### config.mk
export PLATFORM = ihp-sg13g2
export DESIGN_NAME = adex_neuron_scheduler_flat
export DESIGN_NICKNAME = d
export VERILOG_FILES = /design/src/rtl/adex_sched_pkg.sv /design/src/rtl/adex_neuron_scheduler_if.sv /design/src/rtl/adex_spike_fifo.sv /design/src/rtl/adex_neuron_scheduler.sv /design/src/flat_wrapper.sv
export SDC_FILE = /design/constraint.sdc
export NUM_CORES = 1
export LEC_CHECK = 0
export CAP_MARGIN = 15
export CORE_ASPECT_RATIO = 0.6
export CORE_UTILIZATION = 25
export DETAILED_ROUTE_END_ITERATION = 10
export DONT_BUFFER_PORTS = 1
export RECOVER_POWER = 100
export SETUP_SLACK_MARGIN = 0.4
export SKIP_LAST_GASP = 1
export SLEW_MARGIN = 10
export SYNTH_ARGS = -nofsm -noshare
export SYNTH_HDL_FRONTEND = slang
export SYNTH_SLANG_ARGS = --single-unit
### constraint.sdc
create_clock -name clk -period 1.4 [get_ports clk]
set_input_delay 0.28 -clock clk [delete_from_list [all_inputs] [get_ports clk]]
set_output_delay 0.28 -clock clk [all_outputs]
set_load 0.05 [all_outputs]
### src/rtl/adex_sched_pkg.sv
// Shared types and constants for the AdEx neuron scheduler.
package adex_sched_pkg;

    localparam int STATE_W = 16;
    localparam logic [STATE_W-1:0] V_INIT = 16'hBF00;  // -65.0 in Q8.8

    typedef enum logic [1:0] {
        IDLE  = 2'd0,
        ISSUE = 2'd1,
        WAIT  = 2'd2,
        DONE  = 2'd3
    } sched_state_t;

endpackage

### src/rtl/adex_neuron_scheduler_if.sv
// Datapath req/ack handshake and spike-event stream of the AdEx scheduler.
interface adex_neuron_scheduler_if #(
    parameter int IDX_W   = 3,
    parameter int STATE_W = adex_sched_pkg::STATE_W
);
    logic               dp_req;
    logic [IDX_W-1:0]   dp_idx;
    logic [STATE_W-1:0] dp_v_o;
    logic [STATE_W-1:0] dp_w_o;
    logic               dp_ack;
    logic [STATE_W-1:0] dp_v_i;
    logic [STATE_W-1:0] dp_w_i;
    logic               dp_spike;
    logic               ev_valid;
    logic [IDX_W-1:0]   ev_idx;
    logic               ev_ready;

    modport master (
        output dp_req, dp_idx, dp_v_o, dp_w_o, ev_valid, ev_idx,
        input  dp_ack, dp_v_i, dp_w_i, dp_spike, ev_ready
    );

    modport slave (
        input  dp_req, dp_idx, dp_v_o, dp_w_o, ev_valid, ev_idx,
        output dp_ack, dp_v_i, dp_w_i, dp_spike, ev_ready
    );
endinterface

### src/rtl/adex_spike_fifo.sv
// Synchronous spike-event FIFO; empty/full told apart by a pointer wrap bit.
module adex_spike_fifo #(
    parameter int DEPTH = 4,
    parameter int WIDTH = 3
) (
    input  logic             clk,
    input  logic             rst_n,
    input  logic             push,
    input  logic [WIDTH-1:0] push_data,
    input  logic             pop,
    output logic [WIDTH-1:0] pop_data,
    output logic             full,
    output logic             empty
);
    import adex_sched_pkg::*;

    localparam int AW = $clog2(DEPTH);

    logic [WIDTH-1:0] mem [DEPTH];
    logic [AW:0]      wr_ptr;
    logic [AW:0]      rd_ptr;
    logic             pop_en;
    logic             push_en;

    assign empty    = (wr_ptr == rd_ptr);
    assign full     = (wr_ptr[AW] != rd_ptr[AW]) && (wr_ptr[AW-1:0] == rd_ptr[AW-1:0]);
    assign pop_en   = pop && !empty;
    // A pop in the same cycle frees the slot the push needs
    assign push_en  = push && (!full || pop_en);
    assign pop_data = mem[rd_ptr[AW-1:0]];

    always_ff @(posedge clk or negedge rst_n) begin
        if (!rst_n) begin
            wr_ptr <= '0;
            rd_ptr <= '0;
        end else begin
            if (push_en) wr_ptr <= wr_ptr + 1'b1;
            if (pop_en)  rd_ptr <= rd_ptr + 1'b1;
        end
    end

    always_ff @(posedge clk) begin
        if (push_en) mem[wr_ptr[AW-1:0]] <= push_data;
    end

endmodule

### src/rtl/adex_neuron_scheduler.sv
// Time-multiplexes one AdEx datapath over N_NEURONS virtual neurons per timestep tick.
module adex_neuron_scheduler #(
    parameter int N_NEURONS  = 8,
    parameter int IDX_W      = 3,
    parameter int STATE_W    = adex_sched_pkg::STATE_W,
    parameter int TICK_DIV   = 1000,
    parameter int FIFO_DEPTH = 4,
    parameter logic [STATE_W-1:0] V_INIT = adex_sched_pkg::V_INIT
) (
    input  logic                  clk,
    input  logic                  rst_n,
    input  logic                  enable,
    input  logic                  init_req,
    input  logic                  clr_flags,
    adex_neuron_scheduler_if.master bus,
    output logic [N_NEURONS-1:0]  spike_vec,
    output logic                  busy,
    output logic                  overrun,
    output logic                  spike_drop
);
    import adex_sched_pkg::*;

    localparam int CNT_W = $clog2(TICK_DIV);

    sched_state_t         state;
    sched_state_t         state_nxt;
    logic [CNT_W-1:0]     tick_cnt;
    logic                 tick;
    logic [IDX_W-1:0]     idx;
    logic [N_NEURONS-1:0] acc;
    logic [STATE_W-1:0]   v_mem [N_NEURONS];
    logic [STATE_W-1:0]   w_mem [N_NEURONS];
    logic                 init_pend;
    logic                 do_init;
    logic                 start;
    logic                 ack_fire;
    logic                 last_idx;
    logic                 push;
    logic                 push_drop;
    logic                 fifo_full;
    logic                 fifo_empty;

    assign tick     = enable && (tick_cnt == CNT_W'(TICK_DIV - 1));
    // Init (fresh or deferred) takes priority over a tick landing in IDLE
    assign do_init  = (state == IDLE) && (init_req || init_pend);
    assign start    = (state == IDLE) && tick && !do_init;
    assign ack_fire = (state == WAIT) && bus.dp_ack;
    assign last_idx = (idx == IDX_W'(N_NEURONS - 1));
    assign push     = ack_fire && bus.dp_spike;
    assign push_drop = push && fifo_full && !(bus.ev_ready && !fifo_empty);

    assign bus.dp_idx   = idx;
    assign bus.dp_v_o   = v_mem[idx];
    assign bus.dp_w_o   = w_mem[idx];
    assign bus.ev_valid = !fifo_empty;

    always_ff @(posedge clk or negedge rst_n) begin
        if (!rst_n) begin
            tick_cnt <= '0;
        end else if (enable) begin
            tick_cnt <= tick ? '0 : tick_cnt + 1'b1;
        end
    end

    always_ff @(posedge clk or negedge rst_n) begin
        if (!rst_n) state <= IDLE;
        else        state <= state_nxt;
    end

    always_comb begin
        state_nxt = state;
        unique case (state)
            IDLE:    if (start) state_nxt = ISSUE;
            ISSUE:   state_nxt = WAIT;
            WAIT:    if (ack_fire) state_nxt = last_idx ? DONE : ISSUE;
            DONE:    state_nxt = IDLE;
            default: state_nxt = IDLE;
        endcase
    end

    always_comb begin
        bus.dp_req = 1'b0;
        busy       = 1'b0;
        unique case (state)
            ISSUE, WAIT: begin
                bus.dp_req = 1'b1;
                busy       = 1'b1;
            end
            default: ;
        endcase
    end

    always_ff @(posedge clk or negedge rst_n) begin
        if (!rst_n) begin
            idx       <= '0;
            acc       <= '0;
            spike_vec <= '0;
            init_pend <= 1'b0;
        end else begin
            if (start) begin
                idx <= '0;
                acc <= '0;
            end
            if (ack_fire) begin
                acc[idx] <= bus.dp_spike;
                if (!last_idx) idx <= idx + 1'b1;
            end
            if (state == DONE) spike_vec <= acc;
            if (do_init)       spike_vec <= '0;
            if (do_init)       init_pend <= 1'b0;
            else if (init_req) init_pend <= 1'b1;
        end
    end

    always_ff @(posedge clk or negedge rst_n) begin
        if (!rst_n) begin
            for (int unsigned i = 0; i < unsigned'(N_NEURONS); i++) begin
                v_mem[i] <= V_INIT;
                w_mem[i] <= '0;
            end
        end else if (do_init) begin
            for (int unsigned i = 0; i < unsigned'(N_NEURONS); i++) begin
                v_mem[i] <= V_INIT;
                w_mem[i] <= '0;
            end
        end else if (ack_fire) begin
            v_mem[idx] <= bus.dp_v_i;
            w_mem[idx] <= bus.dp_w_i;
        end
    end

    always_ff @(posedge clk or negedge rst_n) begin
        if (!rst_n) begin
            overrun    <= 1'b0;
            spike_drop <= 1'b0;
        end else begin
            if (tick && state != IDLE) overrun <= 1'b1;
            else if (clr_flags)        overrun <= 1'b0;
            if (push_drop)             spike_drop <= 1'b1;
            else if (clr_flags)        spike_drop <= 1'b0;
        end
    end

    adex_spike_fifo #(
        .DEPTH (FIFO_DEPTH),
        .WIDTH (IDX_W)
    ) u_fifo (
        .clk       (clk),
        .rst_n     (rst_n),
        .push      (push),
        .push_data (idx),
        .pop       (bus.ev_ready),
        .pop_data  (bus.ev_idx),
        .full      (fifo_full),
        .empty     (fifo_empty)
    );

endmodule

### src/flat_wrapper.sv
// flat-port wrapper written by rule: the top's interface ports become plain ports
module adex_neuron_scheduler_flat import adex_sched_pkg::*;
#(
    parameter int N_NEURONS  = 8,
    parameter int IDX_W      = 3,
    parameter int STATE_W    = adex_sched_pkg::STATE_W,
    parameter int TICK_DIV   = 1000,
    parameter int FIFO_DEPTH = 4,
    parameter logic [STATE_W-1:0] V_INIT = adex_sched_pkg::V_INIT
)
  (clk, rst_n, enable, init_req, clr_flags, spike_vec, busy, overrun, spike_drop, bus_dp_req, bus_dp_idx, bus_dp_v_o, bus_dp_w_o, bus_ev_valid, bus_ev_idx, bus_dp_ack, bus_dp_v_i, bus_dp_w_i, bus_dp_spike, bus_ev_ready);
  adex_neuron_scheduler_if #(.IDX_W(IDX_W), .STATE_W(STATE_W)) bus_i ();
  input  logic clk;
  input  logic rst_n;
  input  logic enable;
  input  logic init_req;
  input  logic clr_flags;
  output logic [N_NEURONS-1:0] spike_vec;
  output logic busy;
  output logic overrun;
  output logic spike_drop;
  output wire logic [$bits(bus_i.dp_req)-1:0] bus_dp_req;
  output wire logic [$bits(bus_i.dp_idx)-1:0] bus_dp_idx;
  output wire logic [$bits(bus_i.dp_v_o)-1:0] bus_dp_v_o;
  output wire logic [$bits(bus_i.dp_w_o)-1:0] bus_dp_w_o;
  output wire logic [$bits(bus_i.ev_valid)-1:0] bus_ev_valid;
  output wire logic [$bits(bus_i.ev_idx)-1:0] bus_ev_idx;
  input wire logic [$bits(bus_i.dp_ack)-1:0] bus_dp_ack;
  input wire logic [$bits(bus_i.dp_v_i)-1:0] bus_dp_v_i;
  input wire logic [$bits(bus_i.dp_w_i)-1:0] bus_dp_w_i;
  input wire logic [$bits(bus_i.dp_spike)-1:0] bus_dp_spike;
  input wire logic [$bits(bus_i.ev_ready)-1:0] bus_ev_ready;
  assign bus_dp_req = bus_i.dp_req;
  assign bus_dp_idx = bus_i.dp_idx;
  assign bus_dp_v_o = bus_i.dp_v_o;
  assign bus_dp_w_o = bus_i.dp_w_o;
  assign bus_ev_valid = bus_i.ev_valid;
  assign bus_ev_idx = bus_i.ev_idx;
  assign bus_i.dp_ack = bus_dp_ack;
  assign bus_i.dp_v_i = bus_dp_v_i;
  assign bus_i.dp_w_i = bus_dp_w_i;
  assign bus_i.dp_spike = bus_dp_spike;
  assign bus_i.ev_ready = bus_ev_ready;
  adex_neuron_scheduler #(.N_NEURONS(N_NEURONS), .IDX_W(IDX_W), .STATE_W(STATE_W), .TICK_DIV(TICK_DIV), .FIFO_DEPTH(FIFO_DEPTH), .V_INIT(V_INIT)) u_core (.clk(clk), .rst_n(rst_n), .enable(enable), .init_req(init_req), .clr_flags(clr_flags), .bus(bus_i), .spike_vec(spike_vec), .busy(busy), .overrun(overrun), .spike_drop(spike_drop));
endmodule
==> results_dict.tcl, run 1 <==
set metrics [dict create \
    critPathCaptureType "output pin" \
    wl_per_cell_um 39.06 \
    track_usage_pct 6.872 \
    seq_area_frac_synth_pct 53.70 \
    gr-usage-metal2_pct 14.56 \
    status "finished with violations" \
    synthTopCellsByArea "dfrbpq_1 (54%), nand2_1 (11%), a21oi_1 (6.7%), a221oi_1 (4.0%), mux2_1 (3.6%)" \
    rows 68 \
    grt_first_pass_wirelength_um 108500 \
    synth_top_area_share_pct 53.70 \
    first_pass_iters 5 \
    avgSynthCellArea_um2 17.07 \
    portBuffers 0 \
    fillCellCount 7001 \
    crit_arrival_ns 1.42 \
    cts-root-buf "buf_16" \
    tns_ns -11.87 \
    post-route-drc-count 0 \
    synth_cell_types 35 \
    num_antenna_cells 0 \
    path_class "reg -> out" \
    postCtsHoldBufs 0 \
    core_um2 111200 \
    rsz0062_at_grt "true" \
    post-place-ws_ns -0.1808 \
    fin_area_um2 36250 \
    metal4_usage_pct 0.07342 \
    finClkSkew_ns 0.006182 \
    synth_seq_cells 308 \
    n_tap_cell 0 \
    syn2layout_area_growth_pct 28.99 \
    p_leak_uw 4.982 \
    grt_max_degree 297 \
    die_area_um2 137900 \
    violations "setup timing" \
    final_core_util_pct 32.61 \
    cap_violations 0 \
    viasPerCell 6.777 \
    start_util_pct 25.28 \
    yosysMostFrequentCell "nand2_1" \
    min_period_ns 1.703 \
    cts_buffer_depth 3 \
    dpl.hpwl_um 54300 \
    synthTopCellsByCount "nand2_1 (422), dfrbpq_1 (308), a21oi_1 (209)" \
    ir_drop_v 0.02130 \
    p_per_area_nw_per_um2 795.0 \
    gp_congestion 0.4699 \
    gr-usage-metal3_pct 12.92 \
    slew_viol_final 0 \
    fin_crit_sh_pct 121.7 \
    clk_latency_ns 0.27 \
    grt_pass1_vias 13640 \
    synth_flop_cell "dfrbpq_1" \
    die_w_um 467.8 \
    worstMarginPinSlew_ns 0.6582 \
    min_path_type "in -> reg" \
    clock-sinks 308 \
    grt_busiest_layer "Metal2" \
    tritoncts "built" \
    ios 91 \
    drv_fanout 0 \
    post_dp_cell_area_um2 31360 \
    antenna_found_initial 0 \
    critPathRequiredTime_ns 1.12 \
    drive_gt1_share_pct 34.19 \
    synthDominantAreaCellType "dfrbpq_1" \
    cts_buffers 48 \
    fmax_mhz 587.1 \
    nNetsFinal 1947 \
    fin_ws_ns -0.3032 \
    maxSlewHeadroom_pct 73.75 \
    hold_viol_final 0 \
    setup_viol 95 \
    wl_um 74480 \
    syn_area_um2 28100 \
    h-tree-depth 3 \
    syn_inst 1646 \
    first_iter_violations 765 \
    vias 12920 \
    drtAntennaViolNets 0 \
    startpoint_type "flop" \
    dp_cells 1794 \
    grt.overflow.total 0 \
    fin_cells 1907 \
    clkSlewWorstSetupHoldPaths_ns 0.03 \
    worst-path-max-fanout 7 \
    die_h_um 294.7 \
    ys_warn_count 1 \
]
## path summary, 6_finish.rpt
path,startpoint,endpoint,slack (ns),cells past startpoint
setup reg to reg,u_core.bus.dp_idx[2],u_core.w_mem[25],-0.16,13
max in group asynchronous,rst_n,u_core.w_mem[68],0.77,0
hold reg to reg,u_core.tick_cnt[2],u_core.tick_cnt[2],0.28,1
hold / removal,enable,u_core.tick_cnt[0],0.08,1
setup / recovery,u_core.bus.dp_idx[1],bus_dp_w_o[6],-0.30,8
min in group asynchronous,rst_n,u_core.v_mem[100],0.19,0
## area by class of cell
type / count / area (um^2) / share of cell area [%]
repair buffers: 385 / 6465 / 17.83
inverters: 35 / 221.4 / 0.6107
multi-input cells: 1117 / 12140 / 33.50
clock buffers: 49 / 2223 / 6.132
flip-flops and latches: 308 / 15100 / 41.66
clock inverters: 1 / 10.89 / 0.03003
tie cells: 12 / 87.09 / 0.2403
## worst max-delay path, cell delays in order (launching register included)
cell	delay, ns
dfrbpq_2	0.26
buf_8	0.12
nor2_2	0.08
buf_1	0.08
buf_1	0.09
buf_1	0.08
a22oi_1	0.09
nand4_1	0.19
buf_4	0.16
## metal layers
layer | vias to the layer above | routed length [um]
Metal1 | 6386 | -
Metal2 | 6217 | 34430
Metal3 | 319 | 38130
Metal4 | 2 | 1913
Metal5 | - | 2
## cells by family after synthesis
logic type / Yosys count / share of synthesized area, %
mux: 71 / 5.721
other cells: 1 / 0.02583
xor+xnor: 18 / 0.9298
compound gates: 399 / 14.83
flops: 308 / 53.70
simple gates: 629 / 17.50
buf+inv: 220 / 7.290
## per-stage QoR
step / hold WS, ns / power (uW)
5_1_grt: 0.02149 / 29700
2_1_floorplan: 0.2606 / 17180
6_report: 0.08398 / 28820
3_5_place_dp: 0.2755 / 19660
3_3_place_gp: 0.2721 / 19560
4_1_cts: 0.02671 / 28290
## what timing repair did
item / in CTS / in global routing
gates resized for setup: 145 / 134
pin swaps: 37 / 45
setup buffers: 38 / 25
setup endpoints to repair: 461 / 535
## report_power, final
group          switching (uW)  internal [uW]
clock network            2770           5100
logic                    4090           3720
registers                 329          12800
## flip-flops by register name, summed over array words and instances (netlist names)
register and count:
u_core.spike_drop 1, u_core.spike_vec 8, u_core.state 2, u_core.v_mem 128, u_core.u_fifo.mem 12, u_core.tick_cnt 10, u_core.w_mem 128, u_core.acc 8
u_core.bus.dp_idx 3, u_core.init_pend 1, u_core.u_fifo.rd_ptr 3, u_core.u_fifo.wr_ptr 3, u_core.overrun 1
## cell usage in the layout (no fill, tap or decap), types with 6 or more instances in the layout
cell type / instances
dfrbpq_1: 302
nand2_2: 226
nand2_1: 206
a21oi_1: 169
buf_8: 129
buf_1: 125
buf_16: 80
a221oi_1: 77
buf_2: 63
o21ai_1: 55
mux2_1: 49
nor2_1: 47
a22oi_1: 44
nor2_2: 42
a21oi_2: 40
buf_4: 37
inv_1: 32
nand3_1: 26
mux4_1: 16
xnor2_1: 15
nand4_1: 15
a21o_1: 14
or2_1: 12
nand2b_1: 12
tiehi: 12
and2_1: 8
nor2b_2: 6
mux2_2: 6
dfrbpq_2: 6
Power figures use the tool's default switching activity.
==> inputs of run 2 (changes only) <==
--- a/config.mk
+++ b/config.mk
@@ -7,13 +7,12 @@
 export LEC_CHECK = 0
 export CAP_MARGIN = 15
 export CORE_ASPECT_RATIO = 0.6
-export CORE_UTILIZATION = 25
+export CORE_UTILIZATION = 45
 export DETAILED_ROUTE_END_ITERATION = 10
 export DONT_BUFFER_PORTS = 1
 export RECOVER_POWER = 100
 export SETUP_SLACK_MARGIN = 0.4
 export SKIP_LAST_GASP = 1
-export SLEW_MARGIN = 10
 export SYNTH_ARGS = -nofsm -noshare
 export SYNTH_HDL_FRONTEND = slang
 export SYNTH_SLANG_ARGS = --single-unit
==> run 2 against run 1 <==
  * The run still ends with setup timing unresolved
  * Sequential power barely moved
  * Non-clock buffer count up 33
  * Global-route usage up 4.0 points
  * Cell count increased by 1.7%
  * Critical path type unchanged
  * Clock-buffer cell count stayed put
  * Total power is 0.67% higher
  * Fmax fell by 0.16%
==> results_dict.tcl, run 2 (same netlist as run 1, synthesis figures left out) <==
set metrics [dict create \
    wl_um 71200 \
    finClkSkew_ns 0.006807 \
    slew_viol_final 0 \
    n_tap_cell 0 \
    die_area_um2 81740 \
    first_pass_iters 5 \
    dpl.hpwl_um 49080 \
    most-common-layout-cells "dfrbpq_1 (298), nand2_2 (269), nand2_1 (163)" \
    wl_per_cell_um 36.70 \
    start_util_pct 46.16 \
    post-route-drc-count 0 \
    dp_cells 1800 \
    crit_arrival_ns 1.43 \
    r2r_cells 10 \
    ir_drop_v 0.01101 \
    min_period_ns 1.706 \
    die_h_um 228.6 \
    syn2layout_area_growth_pct 34.64 \
    worst-path-max-fanout 6 \
    ios 91 \
    num_antenna_cells 0 \
    clk_latency_ns 0.28 \
    path_class "reg -> out" \
    startpoint "u_core.bus.dp_idx[2]" \
    p_per_area_nw_per_um2 766.8 \
    fmax_mhz 586.2 \
    setup_viol 36 \
    tns_ns -6.829 \
    cap_violations 0 \
    fin_area_um2 37840 \
    track_usage_pct 10.91 \
    vias 13170 \
    min_path_type "in -> reg" \
    layout_commonest_cell "dfrbpq_1" \
    fin_ws_ns -0.3059 \
    critPathRequiredTime_ns 1.12 \
    clock-sinks 308 \
    post-place-ws_ns -0.06957 \
    worstMarginPinSlew_ns 0.5126 \
    viasPerCell 6.787 \
    hold_path.startpoint "enable" \
    status "finished with violations" \
    post_dp_cell_area_um2 31590 \
    fin_cells 1940 \
    antenna_found_initial 0 \
    cts_buffer_depth 3 \
    grt.overflow.total 0 \
    hold_viol_final 0 \
    grt_pass1_vias 13560 \
    tritoncts "built" \
    p_leak_uw 1.801 \
    die_w_um 357.6 \
    core_um2 60870 \
    cts-root-buf "buf_16" \
    grt_first_pass_wirelength_um 103100 \
    hold_depth 1 \
    timing.rr.start "u_core.bus.dp_idx[0]" \
    rows 50 \
    maxSlewHeadroom_pct 79.56 \
    drv_fanout 0 \
    h-tree-depth 3 \
    gp_congestion 0.4787 \
    drive_gt1_share_pct 41.29 \
    clkSlewWorstSetupHoldPaths_ns 0.03 \
    violations "setup timing" \
    rsz0062_at_grt "true" \
    startpoint_type "flop" \
    fin_crit_sh_pct 121.8 \
    final_core_util_pct 62.16 \
    first_iter_violations 760 \
    nNetsFinal 1980 \
    grt_max_degree 297 \
    cts_buffers 48 \
    critPathCaptureType "output pin" \
    drtAntennaViolNets 0 \
    portBuffers 0 \
]
-- run 2: final timing paths --
check                      slack (ns)                  to
max                             -0.31       bus_dp_v_o[2]
min                              0.08  u_core.tick_cnt[0]
max reg2reg                     -0.02    u_core.v_mem[47]
min reg2reg                      0.29       u_core.acc[5]
max in group asynchronous        0.86    u_core.w_mem[17]
min in group asynchronous        0.18    u_core.v_mem[65]
-- run 2: area by class of cell --
cell class / count / area [um^2]
tie cells: 12 / 87.09
clock buffers: 49 / 2223
clock inverters: 1 / 10.89
fillers: 2869 / 23040
repair buffers: 418 / 7428
flip-flops and latches: 308 / 15110
multi-input cells: 1117 / 12770
inverters: 35 / 206.8
-- run 2: routing by layer --
layer   GRT usage (%)  routed length, um  up-vias
Metal3          20.07              34970      308
Metal1              -                  -     6464
Metal5              0                 60        -
Metal4         0.1789               1882        8
Metal2          23.65              34290     6387
-- run 2: through the flow --
step	hold WS [ns]	power (uW)
final	0.08466	29010
after global routing	0.04207	29840
after CTS	0.04351	27840
after detailed placement	0.2817	19400
after global placement	0.2759	19310
after floorplan	0.2606	17180
-- run 2: critical path, stage by stage, from the launching register on --
cell and delay (ns):
dfrbpq_2 0.22, buf_2 0.11, nor2b_2 0.12, buf_2 0.10, a22oi_1 0.17, a21o_1 0.15, nand3_1 0.14, buf_8 0.14
-- run 2: where the power goes --
| part | switching [uW] | internal [uW] |
|---|---|---|
| combinational | 4150 | 3890 |
| clock | 2730 | 5100 |
| sequential | 332 | 12800 |
-- run 2: timing repair --
| action | in CTS | in global routing |
|---|---|---|
| hold buffers | 0 | 0 |
| gates resized for setup | 120 | 337 |
| pin swaps | 27 | 150 |
| setup endpoints to repair | 343 | 537 |
| setup buffers | 45 | 45 |
==> inputs of run 3 (changes only) <==
--- a/config.mk
+++ b/config.mk
@@ -5,6 +5,7 @@
 export SDC_FILE = /design/constraint.sdc
 export NUM_CORES = 1
 export LEC_CHECK = 0
+export ABC_AREA = 1
 export CAP_MARGIN = 15
 export CORE_ASPECT_RATIO = 0.6
 export CORE_UTILIZATION = 45
@@ -13,6 +14,7 @@
 export RECOVER_POWER = 100
 export SETUP_SLACK_MARGIN = 0.4
 export SKIP_LAST_GASP = 1
+export SLEW_MARGIN = 20
 export SYNTH_ARGS = -nofsm -noshare
 export SYNTH_HDL_FRONTEND = slang
 export SYNTH_SLANG_ARGS = --single-unit
==> run 3 against run 2 <==
  * The run ends with fanout limit, setup timing unresolved
  * Non-clock buffer count shrank 51
  * Synthesized cell count shrank 7.7%
  * Design area shrank 8.6%
  * Sequential power is essentially flat
  * Utilization is essentially flat
  * Clock power is essentially flat
  * Die area shrank 8.1%
  * First-iteration DRC count grew 22%
  * Register-to-register slack lost 0.56 ns
  * Area after synthesis shrank 9.3%
==> results_dict.tcl, run 3 <==
set metrics [dict create \
    track_usage_pct 9.994 \
    die_h_um 219.4 \
    n_tap_cell 0 \
    fin_crit_sh_pct 141.1 \
    synth_seq_cells 308 \
    grt_first_pass_wirelength_um 88200 \
    synthTopCellsByArea "dfrbpq_1 (59%), o21ai_1 (10%), nand2_1 (7.1%), a22oi_1 (5.2%), inv_1 (3.7%)" \
    ios 91 \
    nNetsFinal 1881 \
    rows 48 \
    dp_cells 1629 \
    cts_buffers 48 \
    antenna_found_initial 0 \
    clock-sinks 308 \
    final_core_util_pct 62.12 \
    cts_buffer_depth 3 \
    crit_top_cell "buf_1" \
    wl_um 64840 \
    syn2layout_area_growth_pct 35.62 \
    critPathBufInv 19 \
    gr-usage-metal2_pct 21.88 \
    slew_viol_final 0 \
    grt_max_degree 297 \
    clk_latency_ns 0.27 \
    p_leak_uw 1.671 \
    core_um2 55650 \
    fin_hold_ws_ns 0.08832 \
    min_period_ns 1.975 \
    vias 12500 \
    startpoint_type "flop" \
    syn_inst 1519 \
    ir_drop_v 0.01884 \
    dpl.hpwl_um 39560 \
    min_path_type "in -> reg" \
    first_pass_iters 4 \
    setup_viol 198 \
    cp_num_cells 23 \
    layout_commonest_cell "dfrbpq_1" \
    die_w_um 342.3 \
    gr-usage-metal3_pct 18.21 \
    crit_family "buffers and inverters" \
    grt.overflow.total 0 \
    synthDominantAreaCellType "dfrbpq_1" \
    drive_gt1_share_pct 29.49 \
    clkPwrFrac_pct 26.8 \
    fmax_mhz 506.3 \
    path_class "reg -> reg" \
    critPathRequiredTime_ns 1.55 \
    drv_fanout 2 \
    ys_warn_count 1 \
    crit_arrival_ns 2.12 \
    gp_congestion 0.4749 \
    seq_area_frac_synth_pct 59.20 \
    die_area_um2 75080 \
    viasPerCell 6.791 \
    avgSynthCellArea_um2 16.78 \
    finClkSkew_ns 0.004537 \
    synth_top_area_share_pct 59.20 \
    postCtsHoldBufs 0 \
    most-common-layout-cells "dfrbpq_1 (300), o21ai_1 (283), inv_1 (162)" \
    critPathCaptureType "flop" \
    fin_cells 1841 \
    r2r_cells 23 \
    cts-root-buf "buf_16" \
    post-route-drc-count 0 \
    switchingPower_uw 7558 \
    tns_ns -29.25 \
    rsz0062_at_grt "true" \
    status "finished with violations" \
    num_antenna_cells 0 \
    grt_busiest_layer "Metal2" \
    switching_share_pct 25.86 \
    crit_chain "inv_4 -> buf_8 -> nor2_2 -> buf_1 -> buf_1 -> buf_2 -> buf_1 -> buf_1 -> buf_2 -> buf_2 -> buf_1 -> buf_2 -> buf_1 -> buf_1 -> buf_1 -> buf_1 -> buf_1 -> buf_1 -> buf_1 -> buf_1 -> nand2b_1 -> a21oi_1 -> nor2_1" \
    h-tree-depth 3 \
    post-place-ws_ns -0.01787 \
    synthTopCellsByCount "dfrbpq_1 (308), o21ai_1 (283), nand2_1 (250)" \
    metal4_usage_pct 0.1309 \
    hold_depth 1 \
    worst-path-max-fanout 3 \
    worstMarginPinSlew_ns 1.094 \
    clkSlewWorstSetupHoldPaths_ns 0.03 \
    cp_slowest_cell "dfrbpq_2" \
    tritoncts "built" \
    synth_flop_cell "dfrbpq_1" \
    slowest_delay_ns 0.20 \
    wl_per_cell_um 35.22 \
    fillCellCount 2575 \
    violations "fanout limit, setup timing" \
    grt_pass1_vias 12120 \
    first_iter_violations 927 \
    hold_viol_final 0 \
    pwr-share-seq_pct 44.3 \
    portBuffers 0 \
    p_per_area_nw_per_um2 845.5 \
    drtAntennaViolNets 0 \
    cap_violations 0 \
    power_frac_comb_pct 28.9 \
    synth_cell_types 25 \
    fin_ws_ns -0.5751 \
    yosysMostFrequentCell "dfrbpq_1" \
    maxSlewHeadroom_pct 56.36 \
    syn_area_um2 25490 \
    start_util_pct 45.81 \
    intPower_uw 21670 \
]
## run 3: cell count changes in the layout (fill, tap and decap cells not counted), sizes merged, moves of 73 or more
cell,delta
inv,+155
a22oi,+79
a21oi,-199
nand2,-161
o21ai,+228
a221oi,-77
nand3,+73
## run 3: metal layers
layer / routed length, um / up-vias
Metal2: 30740 / 6014
Metal3: 30460 / 509
Metal5: 51 / -
Metal4: 3593 / 9
Metal1: - / 5971
## run 3: power groups by stage
stage | Sequential (uW) | Clock (uW) | Combinational [uW]
6_report | 13000 | 7840 | 8440
5_1_grt | 13000 | 8140 | 8860
4_1_cts | 12900 | 7790 | 6530
3_5_place_dp | 13000 | 0 | 5190
3_3_place_gp | 13000 | 0 | 5170
2_1_floorplan | 13000 | 0 | 3770
## run 3: final timing paths
kind,start,end,slack (ns)
setup / recovery,u_core.bus.dp_idx[0],u_core.bus.dp_idx[1],-0.58
hold / removal,enable,u_core.tick_cnt[0],0.09
setup reg to reg,u_core.bus.dp_idx[0],u_core.bus.dp_idx[1],-0.58
hold reg to reg,u_core.u_fifo.mem[1][1],u_core.u_fifo.mem[1][1],0.28
max in group asynchronous,rst_n,u_core.u_fifo.wr_ptr[1],0.16
min in group asynchronous,rst_n,u_core.v_mem[42],0.10
## run 3: area by class of cell
class / count / area, um^2 / share of cell area, %
sequential: 308 / 15100 / 43.69
multi-input combinational: 914 / 8811 / 25.49
timing repair buffer: 367 / 7031 / 20.34
clock buffer: 49 / 2223 / 6.429
inverter: 190 / 1306 / 3.779
tie: 12 / 87.09 / 0.2519
clock inverter: 1 / 10.89 / 0.03149
## run 3: worst reg2reg max path, stage by stage (launching register included)
cell	delay (ns)
dfrbpq_2	0.20
inv_4	0.04
buf_8	0.08
nor2_2	0.07
buf_1	0.08
buf_1	0.08
buf_2	0.08
buf_1	0.06
buf_1	0.07
buf_2	0.07
buf_2	0.07
buf_1	0.06
buf_2	0.07
buf_1	0.06
buf_1	0.09
buf_1	0.11
buf_1	0.09
buf_1	0.07
buf_1	0.07
buf_1	0.08
buf_1	0.09
nand2b_1	0.07
a21oi_1	0.03
nor2_1	0.06
## run 3: what timing repair did
action	in CTS	in global routing
gates cloned	0	1
setup buffers	76	84
resized for setup	187	305
endpoints found under the setup margin	336	557
endpoints found under the hold margin	0	0
pin swaps	53	135
## run 3: metrics by stage
step / power [uW] / cell area (um^2)
after global routing: 30000 / 34570
after global placement: 18190 / 27270
after CTS: 27270 / 31470
final: 29230 / 34570
after floorplan: 16720 / 26670
after detailed placement: 18230 / 27270
## run 3: logic make-up after synthesis
kind of cell | Yosys count | share of synthesized area (%)
buffers and inverters | 296 | 8.585
AND/OR/NAND/NOR | 486 | 15.84
AO/OA/AOI/OAI | 416 | 15.66
XOR/XNOR | 12 | 0.6834
other | 1 | 0.02847
flip-flops | 308 | 59.20
